**src/rtl/btn_debounce_oneshot.sv**
```systemverilog
// Push-button input stage: synchronizes a raw pin, debounces it and emits one-shot
// press / long-press pulses, a debounced level and a wrapping press counter.
module btn_debounce_oneshot #(
  parameter int DEBOUNCE_CYCLES = 1000000,
  parameter int LONG_CYCLES     = 50000000,
  parameter int ACTIVE_LOW      = 0
) (
  input  logic       CLK,
  input  logic       RESETn,
  input  logic       iExtBtn,
  output logic       oExtBtn,
  output logic       oLongBtn,
  output logic       oBtnLevel,
  output logic [7:0] oPressCnt
);

  localparam int DB_W   = $clog2(DEBOUNCE_CYCLES) + 1;
  localparam int HOLD_W = $clog2(LONG_CYCLES) + 1;

  localparam logic [DB_W-1:0]   DB_LAST   = DB_W'(DEBOUNCE_CYCLES - 1);
  localparam logic [DB_W-1:0]   DB_ONE    = DB_W'(1);
  localparam logic [DB_W-1:0]   DB_ZERO   = DB_W'(0);
  localparam logic [HOLD_W-1:0] HOLD_LAST = HOLD_W'(LONG_CYCLES - 1);
  localparam logic [HOLD_W-1:0] HOLD_ONE  = HOLD_W'(1);
  localparam logic [HOLD_W-1:0] HOLD_ZERO = HOLD_W'(0);
  // Pin value seen while the button is released
  localparam logic PIN_IDLE = (ACTIVE_LOW != 0) ? 1'b1 : 1'b0;

  typedef enum logic [1:0] {
    IDLE       = 2'd0,
    DB_PRESS   = 2'd1,
    HELD       = 2'd2,
    DB_RELEASE = 2'd3
  } state_t;

  logic                sync1_r;
  logic                sync2_r;
  logic                pressed_s;
  state_t              state_r;
  state_t              state_s;
  logic [DB_W-1:0]     dbcnt_r;
  logic [DB_W-1:0]     dbcnt_s;
  logic [HOLD_W-1:0]   holdcnt_r;
  logic [HOLD_W-1:0]   holdcnt_s;
  logic                long_fired_r;
  logic                long_fired_s;
  logic                ext_r;
  logic                ext_s;
  logic                long_r;
  logic                long_s;
  logic                level_r;
  logic                level_s;
  logic [7:0]          cnt_r;
  logic [7:0]          cnt_s;

  // Two-flop synchronizer, parked at the released pin value during reset
  always_ff @(posedge CLK or negedge RESETn) begin
    if (!RESETn) begin
      sync1_r <= PIN_IDLE;
      sync2_r <= PIN_IDLE;
    end else begin
      sync1_r <= iExtBtn;
      sync2_r <= sync1_r;
    end
  end

  assign pressed_s = sync2_r ^ PIN_IDLE;

  // Debounce FSM next-state and registered-output logic
  always_comb begin
    state_s      = state_r;
    dbcnt_s      = dbcnt_r;
    holdcnt_s    = holdcnt_r;
    long_fired_s = long_fired_r;
    ext_s        = 1'b0;
    long_s       = 1'b0;
    level_s      = level_r;
    cnt_s        = cnt_r;
    case (state_r)
      IDLE: begin
        if (pressed_s) begin
          state_s = DB_PRESS;
          dbcnt_s = DB_ZERO;
        end else begin
          state_s = IDLE;
        end
      end
      DB_PRESS: begin
        if (!pressed_s) begin
          state_s = IDLE;
        end else if (dbcnt_r == DB_LAST) begin
          state_s      = HELD;
          ext_s        = 1'b1;
          level_s      = 1'b1;
          cnt_s        = cnt_r + 8'd1;
          holdcnt_s    = HOLD_ZERO;
          long_fired_s = 1'b0;
        end else begin
          dbcnt_s = dbcnt_r + DB_ONE;
        end
      end
      HELD: begin
        if (!pressed_s) begin
          state_s = DB_RELEASE;
          dbcnt_s = DB_ZERO;
        end else begin
          if ((holdcnt_r == HOLD_LAST) && !long_fired_r) begin
            long_s       = 1'b1;
            long_fired_s = 1'b1;
          end else begin
            long_s = 1'b0;
          end
          // Saturate so the long pulse can only be armed once per press
          if (holdcnt_r < HOLD_LAST) begin
            holdcnt_s = holdcnt_r + HOLD_ONE;
          end else begin
            holdcnt_s = holdcnt_r;
          end
        end
      end
      DB_RELEASE: begin
        if (pressed_s) begin
          state_s = HELD;
        end else if (dbcnt_r == DB_LAST) begin
          state_s = IDLE;
          level_s = 1'b0;
        end else begin
          dbcnt_s = dbcnt_r + DB_ONE;
        end
      end
      default: begin
        state_s = IDLE;
      end
    endcase
  end

  // State, counters and registered outputs
  always_ff @(posedge CLK or negedge RESETn) begin
    if (!RESETn) begin
      state_r      <= IDLE;
      dbcnt_r      <= DB_ZERO;
      holdcnt_r    <= HOLD_ZERO;
      long_fired_r <= 1'b0;
      ext_r        <= 1'b0;
      long_r       <= 1'b0;
      level_r      <= 1'b0;
      cnt_r        <= 8'd0;
    end else begin
      state_r      <= state_s;
      dbcnt_r      <= dbcnt_s;
      holdcnt_r    <= holdcnt_s;
      long_fired_r <= long_fired_s;
      ext_r        <= ext_s;
      long_r       <= long_s;
      level_r      <= level_s;
      cnt_r        <= cnt_s;
    end
  end

  assign oExtBtn   = ext_r;
  assign oLongBtn  = long_r;
  assign oBtnLevel = level_r;
  assign oPressCnt = cnt_r;

endmodule

```
**config.mk**
```make
export PLATFORM = asap7
export DESIGN_NAME = btn_debounce_oneshot
export DESIGN_NICKNAME = d
export VERILOG_FILES = /design/src/rtl/btn_debounce_oneshot.sv
export SDC_FILE = /design/constraint.sdc
export NUM_CORES = 1
export LEC_CHECK = 0
export ABC_AREA = 1
export BUFFER_PORTS_ARGS = -buffer_cell BUFx4_ASAP7_75t_R
export CORE_ASPECT_RATIO = 1.1
export CORE_UTILIZATION = 55
export CORNER = BC
export CTS_CLUSTER_DIAMETER = 40
export DETAILED_ROUTE_END_ITERATION = 8
export GPL_TIMING_DRIVEN = 1
export MAX_ROUTING_LAYER = M5
export PLACE_DENSITY = 0.76
export SYNTH_ARGS = -nofsm -noshare
export SYNTH_HDL_FRONTEND = slang
export SYNTH_SLANG_ARGS = --single-unit
```
**constraint.sdc**
```tcl
# times in ps, capacitances in fF
create_clock -name CLK -period 270 [get_ports CLK]
set_input_delay 0 -clock CLK [delete_from_list [all_inputs] [get_ports CLK]]
set_output_delay 0 -clock CLK [all_outputs]
set_load 1 [all_outputs]
```
# Word level (Yosys, flattened, before mapping)
# Cells that the tools add are included.
[word_totals] register_bits=64 in_bits=3 output_inout_bits=11 wordCells=74
[op_classes] add_sub_neg=3 magnitude_cmp=1 n_eq_ne=16 muxes=33 n_reduce_logical=11
[op_table] op="$mux 27" count=4
[op_table] op="$mux 21" count=5
[op_table] op="$pmux 21 s4" count=1
[op_table] op="$pmux 27 s2" count=1
[op_table] op="$add 27x1->27 const B" count=1
[op_table] op="$eq 27x26->1 const B" count=1
[op_table] op="$lt 27x26->1 const B" count=1
[op_table] op="$add 21x1->21 const B" count=1
[op_table] op="$eq 21x20->1 const B" count=1
[op_table] op="$ne 2x2->1 const B" count=9
[op_table] op="$reduce_and 5->1" count=3
[op_table] op="$mux 1" count=14
[op_table] op="$mux 2" count=5
[op_table] op="$add 8x1->8 const B" count=1
[op_table] op="$pmux 2 s4" count=1
[op_table] op="$ne 3x3->1 const B" count=2
[op_table] op="$reduce_and 3->1" count=2
[op_table] op="$eq 2x2->1 const B" count=2
[op_table] op="$pmux 1 s2" count=2
[op_table] op="$reduce_and 4->1" count=1
[op_table] op="$reduce_bool 2->1" count=2
[op_table] op="$eq 2x1->1 const B" count=1
[op_table] op="$logic_not 2->1" count=1
[op_table] op="$logic_and 1x1->1" count=1
[op_table] op="$logic_not 1->1" count=1

# Logic depth before layout (Yosys ltp)
# Gate-level depths: netlist of run 1.
[logic_depth] ltp_word=5 depth_mapped=11 ltp_nobuf=10

# Worst setup path after synthesis of run 1
# Ideal clock, no wire load.
[synth_path] path_type="flip-flop to flip-flop" start="register dbcnt_r[0]" end="register holdcnt_r[2]" setup_time_ps=15.0 arrival_ps=208.4 t_required_ps=255.0 setup_slack_ps=46.6 stages_incl_launch_ff=11 path_buffers=2 synth_period_minus_slack_ps=223.4 path_cell_list="DFFASRHQNx1 NOR2x2 NAND2x2 NOR2x2 NAND2x2 NOR3x1 AOI21x1 BUFx3 BUFx3 OAI21x1 OAI21x1"
[synth_via] elab_chain_len=3
[synth_lines] item="start, declared" line_no="41" source="logic [DB_W-1:0] dbcnt_r;"
[synth_lines] item="start signal, assigned" line_no="150" source="dbcnt_r <= dbcnt_s;"
[synth_lines] item="$eq 21x20->1" line_no="91" source="end else if (dbcnt_r == DB_LAST) begin"
[synth_lines] item="$ne 2x2->1 (no source line)"
[synth_lines] item="$reduce_and 5->1 (no source line)"
[synth_lines] item="end signal, assigned" line_no="151" source="holdcnt_r <= holdcnt_s;"
[synth_lines] item="end, declared" line_no="43" source="logic [HOLD_W-1:0] holdcnt_r;"
# Every way passes these cells.
# A chain may end at the register's enable or synchronous reset.

# Final worst setup path of run 1
[layout_path] start="register holdcnt_r[16]" end="register holdcnt_r[6]"
[layout_via] elab_chain_len=3
[layout_lines] item="$lt 27x26->1" line_no="114" source="if (holdcnt_r < HOLD_LAST) begin"
[layout_lines] item="$ne 2x2->1 (no source line)"
[layout_lines] item="$reduce_and 5->1 (no source line)"
# Every way passes these cells.

==> results of run 1 <==
-- layout make-up --
| class | instances | area (um^2) | share of cell area |
|---|---|---|---|
| flip-flops and latches | 64 | 24.26 | 0.3130 |
| inverters | 74 | 3.310 | 0.04270 |
| multi-input cells | 374 | 39.64 | 0.5115 |
| clock inverters | 5 | 0.4666 | 0.006020 |
| tie cells | 64 | 2.799 | 0.03612 |
| clock buffers | 11 | 1.327 | 0.01712 |
| repair buffers | 34 | 3.193 | 0.04120 |
| well taps | 86 | 2.508 | 0.03236 |
-- worst max-delay path: cells and delay by family, from the launching register on --
kind | cells | cell delay, ps
AND/OR/NAND/NOR | 5 | 72
buffers and inverters | 3 | 70
flip-flops | 1 | 53
AO/OA/AOI/OAI | 2 | 29
-- report_power, final --
| group | switching (mW) | internal, mW | total (mW) |
|---|---|---|---|
| clock network | 0.149 | 0.134 | 0.283 |
| registers | 0.0157 | 0.215 | 0.231 |
| logic | 0.0600 | 0.0326 | 0.0926 |
-- stage by stage --
step	hold slack, ps	setup slack, ps
6_report	3.179	28.07
5_1_grt	1.167	20.66
4_1_cts	1.511	30.54
3_5_place_dp	6.726	33.87
3_3_place_gp	6.753	36.57
2_1_floorplan	-16.90	46.61
-- per-layer routing --
metal / global-route usage / share of wire
M3: 0.2049 / 0.57
M2: 0.1790 / 0.35
M6: - / 0
M4: 0.01282 / 0.054
M7: - / 0
M5: 0.02932 / 0.023
-- cells by family after synthesis --
| group | count (synthesis) |
|---|---|
| xor gates and xnor gates | 15 |
| and+or+nand+nor | 216 |
| DFF | 64 |
| AOI/OAI and AO/OA | 143 |
| buffers and inverters | 97 |
| other | 1 |
-- flip-flops by register name (all words and copies together) (netlist names) --
register      flops
oLongBtn          1
oBtnLevel         1
dbcnt_r          21
oExtBtn           1
holdcnt_r        27
sync1_r           1
oPressCnt         8
long_fired_r      1
state_r           2
pressed_s         1
-- placed cells by master, fill, tap and decap left out, types with 13 or more instances in the layout --
cell type,n
INVx1,71
BUFx3,13
AOI21x1,17
AO21x1,32
NOR2x1,70
DFFASRHQNx1,64
BUFx4,22
NAND2x1,73
OAI21x1,78
TIEHIx1,64
-- path summary, 6_finish.rpt --
path                            cells past startpoint                         to  slack, ps                       from
worst max-delay path                               10   holdcnt_r[6]$_DFFE_PN0P_         28  holdcnt_r[16]$_DFFE_PN0P_
worst min-delay path                                5          sync1_r$_DFF_PN0_          3                    iExtBtn
worst max register to register                     10   holdcnt_r[6]$_DFFE_PN0P_         28  holdcnt_r[16]$_DFFE_PN0P_
worst min register to register                      1        pressed_s$_DFF_PN0_         32          sync1_r$_DFF_PN0_
max in group asynchronous                           3    dbcnt_r[19]$_DFFE_PN0P_        205                     RESETn
min in group asynchronous                           3  holdcnt_r[11]$_DFFE_PN0P_         25                     RESETn
==> results_dict.tcl, run 1 <==
set metrics [dict create \
    cts_root_buffer "BUFx4" \
    synth_area_um2 70.04 \
    clock-sinks 64 \
    ys_types 37 \
    synth-adder-area-share 0 \
    fin_crit_ps 241.9 \
    synthCells 536 \
    post-route-util 0.6244 \
    wl_per_cell_um 1.730 \
    initial_core_util 0.5642 \
    clkTransAtPathRegs_ps 18 \
    async_flop_share 1.000 \
    cts_repair_resize_count 0 \
    grt_usage 0.1152 \
    htreeDepth 3 \
    yosysTopAreaCell "DFFASRHQNx1" \
    synthTopCellsByArea "DFFASRHQNx1 35%, OAI21x1 13%, NAND2x1 9.1%" \
    grt_overflow 0 \
    outcome "finished, final reports clean" \
    setup_viol 0 \
    critPathSlowestCell "DFFASRHQNx1" \
    nNetsFinal 624 \
    route.detailed.drc 0 \
    ctsHoldBuffers 6 \
    crit_chain "INVx1, NOR3x1, INVx1, NOR2x1, NAND2x1, NOR2x1, OAI21x1, NAND2x2, BUFx3, OAI21x1" \
    synth_seq_cells 64 \
    synth_xor_area_frac 0.03435 \
    synth_comb_area_leader "simple AND/OR/NAND/NOR gates" \
    cp_data_arrival_time_ps 275 \
    dp_hpwl_um 917.6 \
    worst_pin_slew_ps 213.3 \
    grt_setup_unrepaired "false" \
    maxSlewViolCount 0 \
    synth_flop_cell "DFFASRHQNx1" \
    fin_skew_ps 2.692 \
    clock_path_buffers 2 \
    p_leak_nw 38.46 \
    cts_tree "done" \
    dieArea_um2 176.5 \
    drive_gt1_frac 0.1677 \
    crit_type "reg -> reg" \
    ys_seq_area_frac 0.3464 \
    cp_data_required_time_ps 303 \
    route.m4.wl_um 66 \
    coreArea_um2 124.1 \
    dr_total_vias 4697 \
    cp_max_fo 8 \
    wl_um 1232 \
    numCtsBuffers 9 \
    fmax_ghz 4.133 \
    synth_common_cells "78 x OAI21x1, 73 x NAND2x1, 71 x INVx1, 70 x NOR2x1, 64 x DFFASRHQNx1" \
    n_fill_cell 684 \
    cts_setup_buffers 0 \
    critPathLaunchType "flip-flop" \
    firstDrtPassIters 3 \
    gp_congestion 0.5698 \
    yosys.area_share.simple 0.3058 \
    finalHoldViolCount 0 \
    fp.dieW_um 12.76 \
    port_buffers 13 \
    clock_latency_ps 47 \
    vdd_ir_drop_max_uv 3477 \
    final_cells 712 \
    drt-initial-drc-count 73 \
    powerDensity_mw_per_mm2 7817 \
    die_h_um 13.84 \
    grt_pass1_wl_um 2046 \
    viasPerCell 6.597 \
    period_share 0.8960 \
    dr_wl_m3_um 706 \
    slew_headroom 0.3334 \
    p_total_uw 605.8 \
    grt_pass1_vias 4562 \
    rows 43 \
    cap_viol_max_count 0 \
    ant_nets 0 \
    dpl_cell_area_um2 75.28 \
    hp-class "in -> reg" \
    synth-compound-area-share 0.2259 \
    dp_cells 690 \
    fin_setup_tns_ps 0 \
    synth_top_cell_area_share 0.3464 \
    yosysMostFrequentCell "OAI21x1" \
    grt_max_degree 65 \
    areaGrowthSynthToFinish_pct 10.66 \
    design_area_um2 77.51 \
    pin_count 14 \
    syn_avg_cell_area_um2 0.1307 \
    end_kind "flip-flop" \
    max_stage_delay_ps 53 \
    diodes 0 \
    wl_m2_um 431 \
    ys_warn_count 1 \
]
(Power assumes the default switching activity.)
==> run 2, diff against run 1 <==
--- a/config.mk
+++ b/config.mk
@@ -7,11 +7,12 @@
 export LEC_CHECK = 0
 export ABC_AREA = 1
 export BUFFER_PORTS_ARGS = -buffer_cell BUFx4_ASAP7_75t_R
-export CORE_ASPECT_RATIO = 1.1
+export CORE_ASPECT_RATIO = 1.4
 export CORE_UTILIZATION = 55
 export CORNER = BC
 export CTS_CLUSTER_DIAMETER = 40
 export DETAILED_ROUTE_END_ITERATION = 8
+export GPL_ROUTABILITY_DRIVEN = 0
 export GPL_TIMING_DRIVEN = 1
 export MAX_ROUTING_LAYER = M5
 export PLACE_DENSITY = 0.76
==> results_dict.tcl, run 2 (synthesized netlist as in run 1, its figures left out) <==
set metrics [dict create \
    clock_latency_ps 48 \
    finalHoldViolCount 0 \
    cp_common_cell "NAND2x2" \
    initial_core_util 0.5570 \
    regMostFlops "holdcnt_r" \
    cts_root_buffer "BUFx4" \
    pin_count 14 \
    port_buffers 13 \
    setup_viol 0 \
    firstDrtPassIters 3 \
    clock_path_buffers 2 \
    p_leak_nw 37.80 \
    cp_max_fo 19 \
    grt_pass1_vias 4490 \
    use_m4 0.01971 \
    cp_data_arrival_time_ps 272 \
    max_stage_delay_ps 58 \
    die_h_um 15.35 \
    htreeDepth 3 \
    period_share 0.8862 \
    clkTransAtPathRegs_ps 18 \
    rows 49 \
    areaGrowthSynthToFinish_pct 10.51 \
    grt_overflow 0 \
    post-route-util 0.6156 \
    wl_per_cell_um 1.723 \
    critPathSlowestCell "DFFASRHQNx1" \
    use_m3 0.2227 \
    crit_type "reg -> reg" \
    fmax_ghz 4.179 \
    worst_pin_slew_ps 231.0 \
    wl_um 1242 \
    grt_use_m2 0.1630 \
    fin_setup_tns_ps 0 \
    grt_setup_unrepaired "false" \
    grt_pass1_wl_um 2047 \
    drt-initial-drc-count 73 \
    cts_tree "done" \
    dp_cells 699 \
    viasPerCell 6.411 \
    outcome "finished, final reports clean" \
    ff2ff_path_depth 10 \
    grt_usage 0.1173 \
    vdd_ir_drop_max_uv 3732 \
    numCtsBuffers 9 \
    dr_total_vias 4622 \
    cp_data_required_time_ps 302 \
    largest_register_ffs 27 \
    hp-class "in -> reg" \
    crit_chain "NOR2x2, NAND2x2, NOR2x2, NAND2x2, INVx4, NAND2x2, NAND2x2, NAND2x2, NAND2x1, OAI21x1" \
    route.detailed.drc 0 \
    nNetsFinal 621 \
    maxSlewViolCount 0 \
    ant_nets 0 \
    final_cells 721 \
    dp_hpwl_um 932.1 \
    slew_headroom 0.2781 \
    end_kind "flip-flop" \
    clock-sinks 64 \
    fin_crit_ps 239.3 \
    dieArea_um2 177.1 \
    critPathLaunchType "flip-flop" \
    whs_path_depth 5 \
    powerDensity_mw_per_mm2 7636 \
    drive_gt1_frac 0.1637 \
    holdWs_ps 4.645 \
    fin_skew_ps 3.298 \
    coreArea_um2 125.7 \
    cts_repair_resize_count 0 \
    diodes 0 \
    grt_max_degree 65 \
    cap_viol_max_count 0 \
    final_common_cell "OAI21x1" \
    fp.dieW_um 11.54 \
    layout_common_cells "78 x OAI21x1, 73 x NAND2x1, 71 x INVx1" \
    grt_most_used_layer "M3" \
]
[run 2: metal layers]
layer	up-vias	wire length (um)	share of wire
M4	28	55	0.044
M3	134	749	0.60
M6	0	0	0
M2	2634	403	0.32
M7	-	0	0
M1	1826	-	-
M5	0	32	0.026
[run 2: path summary, 6_finish.rpt]
check	start	end	slack, ps
setup reg to reg	dbcnt_r[0]$_DFFE_PN0P_	dbcnt_r[7]$_DFFE_PN0P_	31
hold / removal	iExtBtn	sync1_r$_DFF_PN0_	5
hold reg to reg	sync1_r$_DFF_PN0_	pressed_s$_DFF_PN0_	31
setup / recovery	dbcnt_r[0]$_DFFE_PN0P_	dbcnt_r[7]$_DFFE_PN0P_	31
min in group asynchronous	RESETn	holdcnt_r[22]$_DFFE_PN0P_	17
max in group asynchronous	RESETn	dbcnt_r[20]$_DFFE_PN0P_	199
[run 2: stage by stage]
step	setup WS [ps]	area, um^2	total power [mW]
floorplan	46.61	72.80	0.3174
global placement	37.91	75.31	0.3266
detailed placement	34.55	75.31	0.3275
CTS	30.47	77.41	0.5952
global route	22.11	77.41	0.6104
finish	30.73	77.41	0.5911
[run 2: where the power goes]
part / internal [mW] / switching (mW) / total, mW
clock network: 0.118 / 0.149 / 0.268
registers: 0.215 / 0.0155 / 0.230
logic: 0.0326 / 0.0605 / 0.0931
[run 2: what timing repair did]
| action | in CTS | in global routing |
|---|---|---|
| endpoints found under the hold margin | 65 | 0 |
| setup endpoints to repair | 0 | 0 |
| setup buffers | 0 | 0 |
| hold buffers | 6 | 0 |
[run 2: cell type report]
class                      instances  area [um^2]
tap                               98        2.858
fill                             711        48.33
multi-input combinational        374        39.64
clock buffer                      10        1.152
tie                               64        2.799
timing repair buffer              31        2.872
inverter                          74        3.310
clock inverter                     6       0.5103
sequential                        64        24.26
[run 2: critical path: cells and delay by family, from the launching register on]
family / cells / cell delay [ps]
AOI/OAI and AO/OA: 1 / 8
DFF: 1 / 58
buffers and inverters: 1 / 7
and+or+nand+nor: 8 / 147
==> run 3, diff against run 2 <==
--- a/config.mk
+++ b/config.mk
@@ -14,6 +14,7 @@
 export DETAILED_ROUTE_END_ITERATION = 8
 export GPL_ROUTABILITY_DRIVEN = 0
 export GPL_TIMING_DRIVEN = 1
+export HOLD_SLACK_MARGIN = 5.0
 export MAX_ROUTING_LAYER = M5
 export PLACE_DENSITY = 0.76
 export SYNTH_ARGS = -nofsm -noshare
==> results_dict.tcl, run 3 (synthesized netlist as in run 1, its figures left out) <==
set metrics [dict create \
    drive_gt1_frac 0.1651 \
    areaGrowthSynthToFinish_pct 10.62 \
    worst_pin_slew_ps 230.2 \
    diodes 0 \
    crit_type "reg -> reg" \
    grt_overflow 0 \
    fmax_ghz 4.184 \
    clkTransAtPathRegs_ps 18 \
    nNetsFinal 622 \
    r2r_setup_slack_ps 31 \
    cts_setup_buffers 0 \
    dr_wl_m3_um 749 \
    final_common_cell "OAI21x1" \
    outcome "finished, final reports clean" \
    dp_hpwl_um 932.1 \
    critPathLaunchType "flip-flop" \
    firstDrtPassIters 3 \
    dieArea_um2 177.1 \
    regMostFlops "holdcnt_r" \
    fp.dieW_um 11.54 \
    cts_root_buffer "BUFx4" \
    wl_m2_um 402 \
    htreeDepth 3 \
    cp_max_fo 19 \
    layout_common_cells "78 x OAI21x1, 73 x NAND2x1, 71 x INVx1" \
    grt_max_degree 65 \
    grt_pass1_wl_um 2049 \
    viasPerCell 6.404 \
    cp_data_required_time_ps 302 \
    initial_core_util 0.5570 \
    fin_skew_ps 3.228 \
    grt_setup_unrepaired "false" \
    n_fill_cell 711 \
    cp_data_arrival_time_ps 271 \
    maxSlewViolCount 0 \
    p_leak_nw 37.84 \
    slew_headroom 0.2807 \
    powerDensity_mw_per_mm2 7632 \
    cap_viol_max_count 0 \
    vdd_ir_drop_max_uv 3733 \
    fin_crit_ps 239.0 \
    dp_cells 699 \
    cts_tree "done" \
    route.detailed.drc 0 \
    grt_pass1_vias 4492 \
    coreArea_um2 125.7 \
    drt-initial-drc-count 72 \
    port_buffers 13 \
    die_h_um 15.35 \
    clock_latency_ps 48 \
    largest_register_ffs 27 \
    dr_total_vias 4624 \
    route.m4.wl_um 58 \
    p_total_uw 591.3 \
    setup_viol 0 \
    ff2ff_path_depth 10 \
    ant_nets 0 \
    final_cells 722 \
    numCtsBuffers 9 \
    grt_usage 0.1176 \
    hp-class "in -> async" \
    clock-sinks 64 \
    rows 49 \
    finalHoldViolCount 0 \
    end_kind "flip-flop" \
    clock_path_buffers 2 \
    wl_per_cell_um 1.722 \
    fin_setup_tns_ps 0 \
    pin_count 14 \
    period_share 0.8851 \
    wl_um 1243 \
]
==> run 3: cell types whose count changed in the layout (fill, tap and decap cells not counted) <==
cell	change
BUFx2	+1
==> run 3: cell type report <==
class | instances | area (um^2) | area share
flip-flops and latches | 64 | 24.26 | 0.3131
clock buffers | 10 | 1.152 | 0.01487
tie cells | 64 | 2.799 | 0.03613
inverters | 74 | 3.310 | 0.04272
multi-input cells | 374 | 39.64 | 0.5117
repair buffers | 32 | 2.945 | 0.03801
clock inverters | 6 | 0.5103 | 0.006586
well taps | 98 | 2.858 | 0.03688
==> run 3: critical path, cell delays in order, from the launching register on <==
cell,delay (ps)
DFFASRHQNx1,58
NOR2x2,19
NAND2x2,17
NOR2x2,16
NAND2x2,16
INVx4,7
NAND2x2,15
NAND2x2,11
NAND2x2,38
NAND2x1,15
OAI21x1,8
==> run 3: per-layer routing <==
| layer | up-vias | track usage | share of wire |
|---|---|---|---|
| M7 | - | - | 0 |
| M6 | 0 | - | 0 |
| M5 | 0 | 0.02595 | 0.026 |
| M4 | 28 | 0.01971 | 0.047 |
| M3 | 135 | 0.2232 | 0.60 |
| M2 | 2633 | 0.1632 | 0.32 |
| M1 | 1828 | - | - |
==> run 3: final timing paths <==
check                                  startpoint                         to
hold reg to reg                 sync1_r$_DFF_PN0_        pressed_s$_DFF_PN0_
min in group CLK                          iExtBtn          sync1_r$_DFF_PN0_
max in group asynchronous                  RESETn    dbcnt_r[20]$_DFFE_PN0P_
hold / removal                             RESETn  holdcnt_r[22]$_DFFE_PN0P_
setup reg to reg           dbcnt_r[0]$_DFFE_PN0P_     dbcnt_r[7]$_DFFE_PN0P_
setup / recovery           dbcnt_r[0]$_DFFE_PN0P_     dbcnt_r[7]$_DFFE_PN0P_
==> run 3: timing repair <==
| action | 4_1_cts | 5_1_grt |
|---|---|---|
| hold buffers | 7 | 0 |
| resized for setup | 0 | 0 |
| endpoints found under the hold margin | 65 | 0 |
==> run 3: stage by stage <==
step	cell area, um^2	hold WS [ps]	util	setup WS, ps
2_1_floorplan	72.80	-16.90	-	46.61
3_3_place_gp	75.31	6.335	0.5989	37.91
3_5_place_dp	75.31	6.337	0.5989	34.55
4_1_cts	77.48	13.85	0.6162	30.47
5_1_grt	77.48	14.71	0.6162	22.15
6_report	77.48	17.28	0.6162	31.02
==> run 3: power by group <==
group | switching (mW) | internal (mW)
clock network | 0.149 | 0.118
logic | 0.0605 | 0.0328
registers | 0.0155 | 0.215
total | 0.225 | 0.366
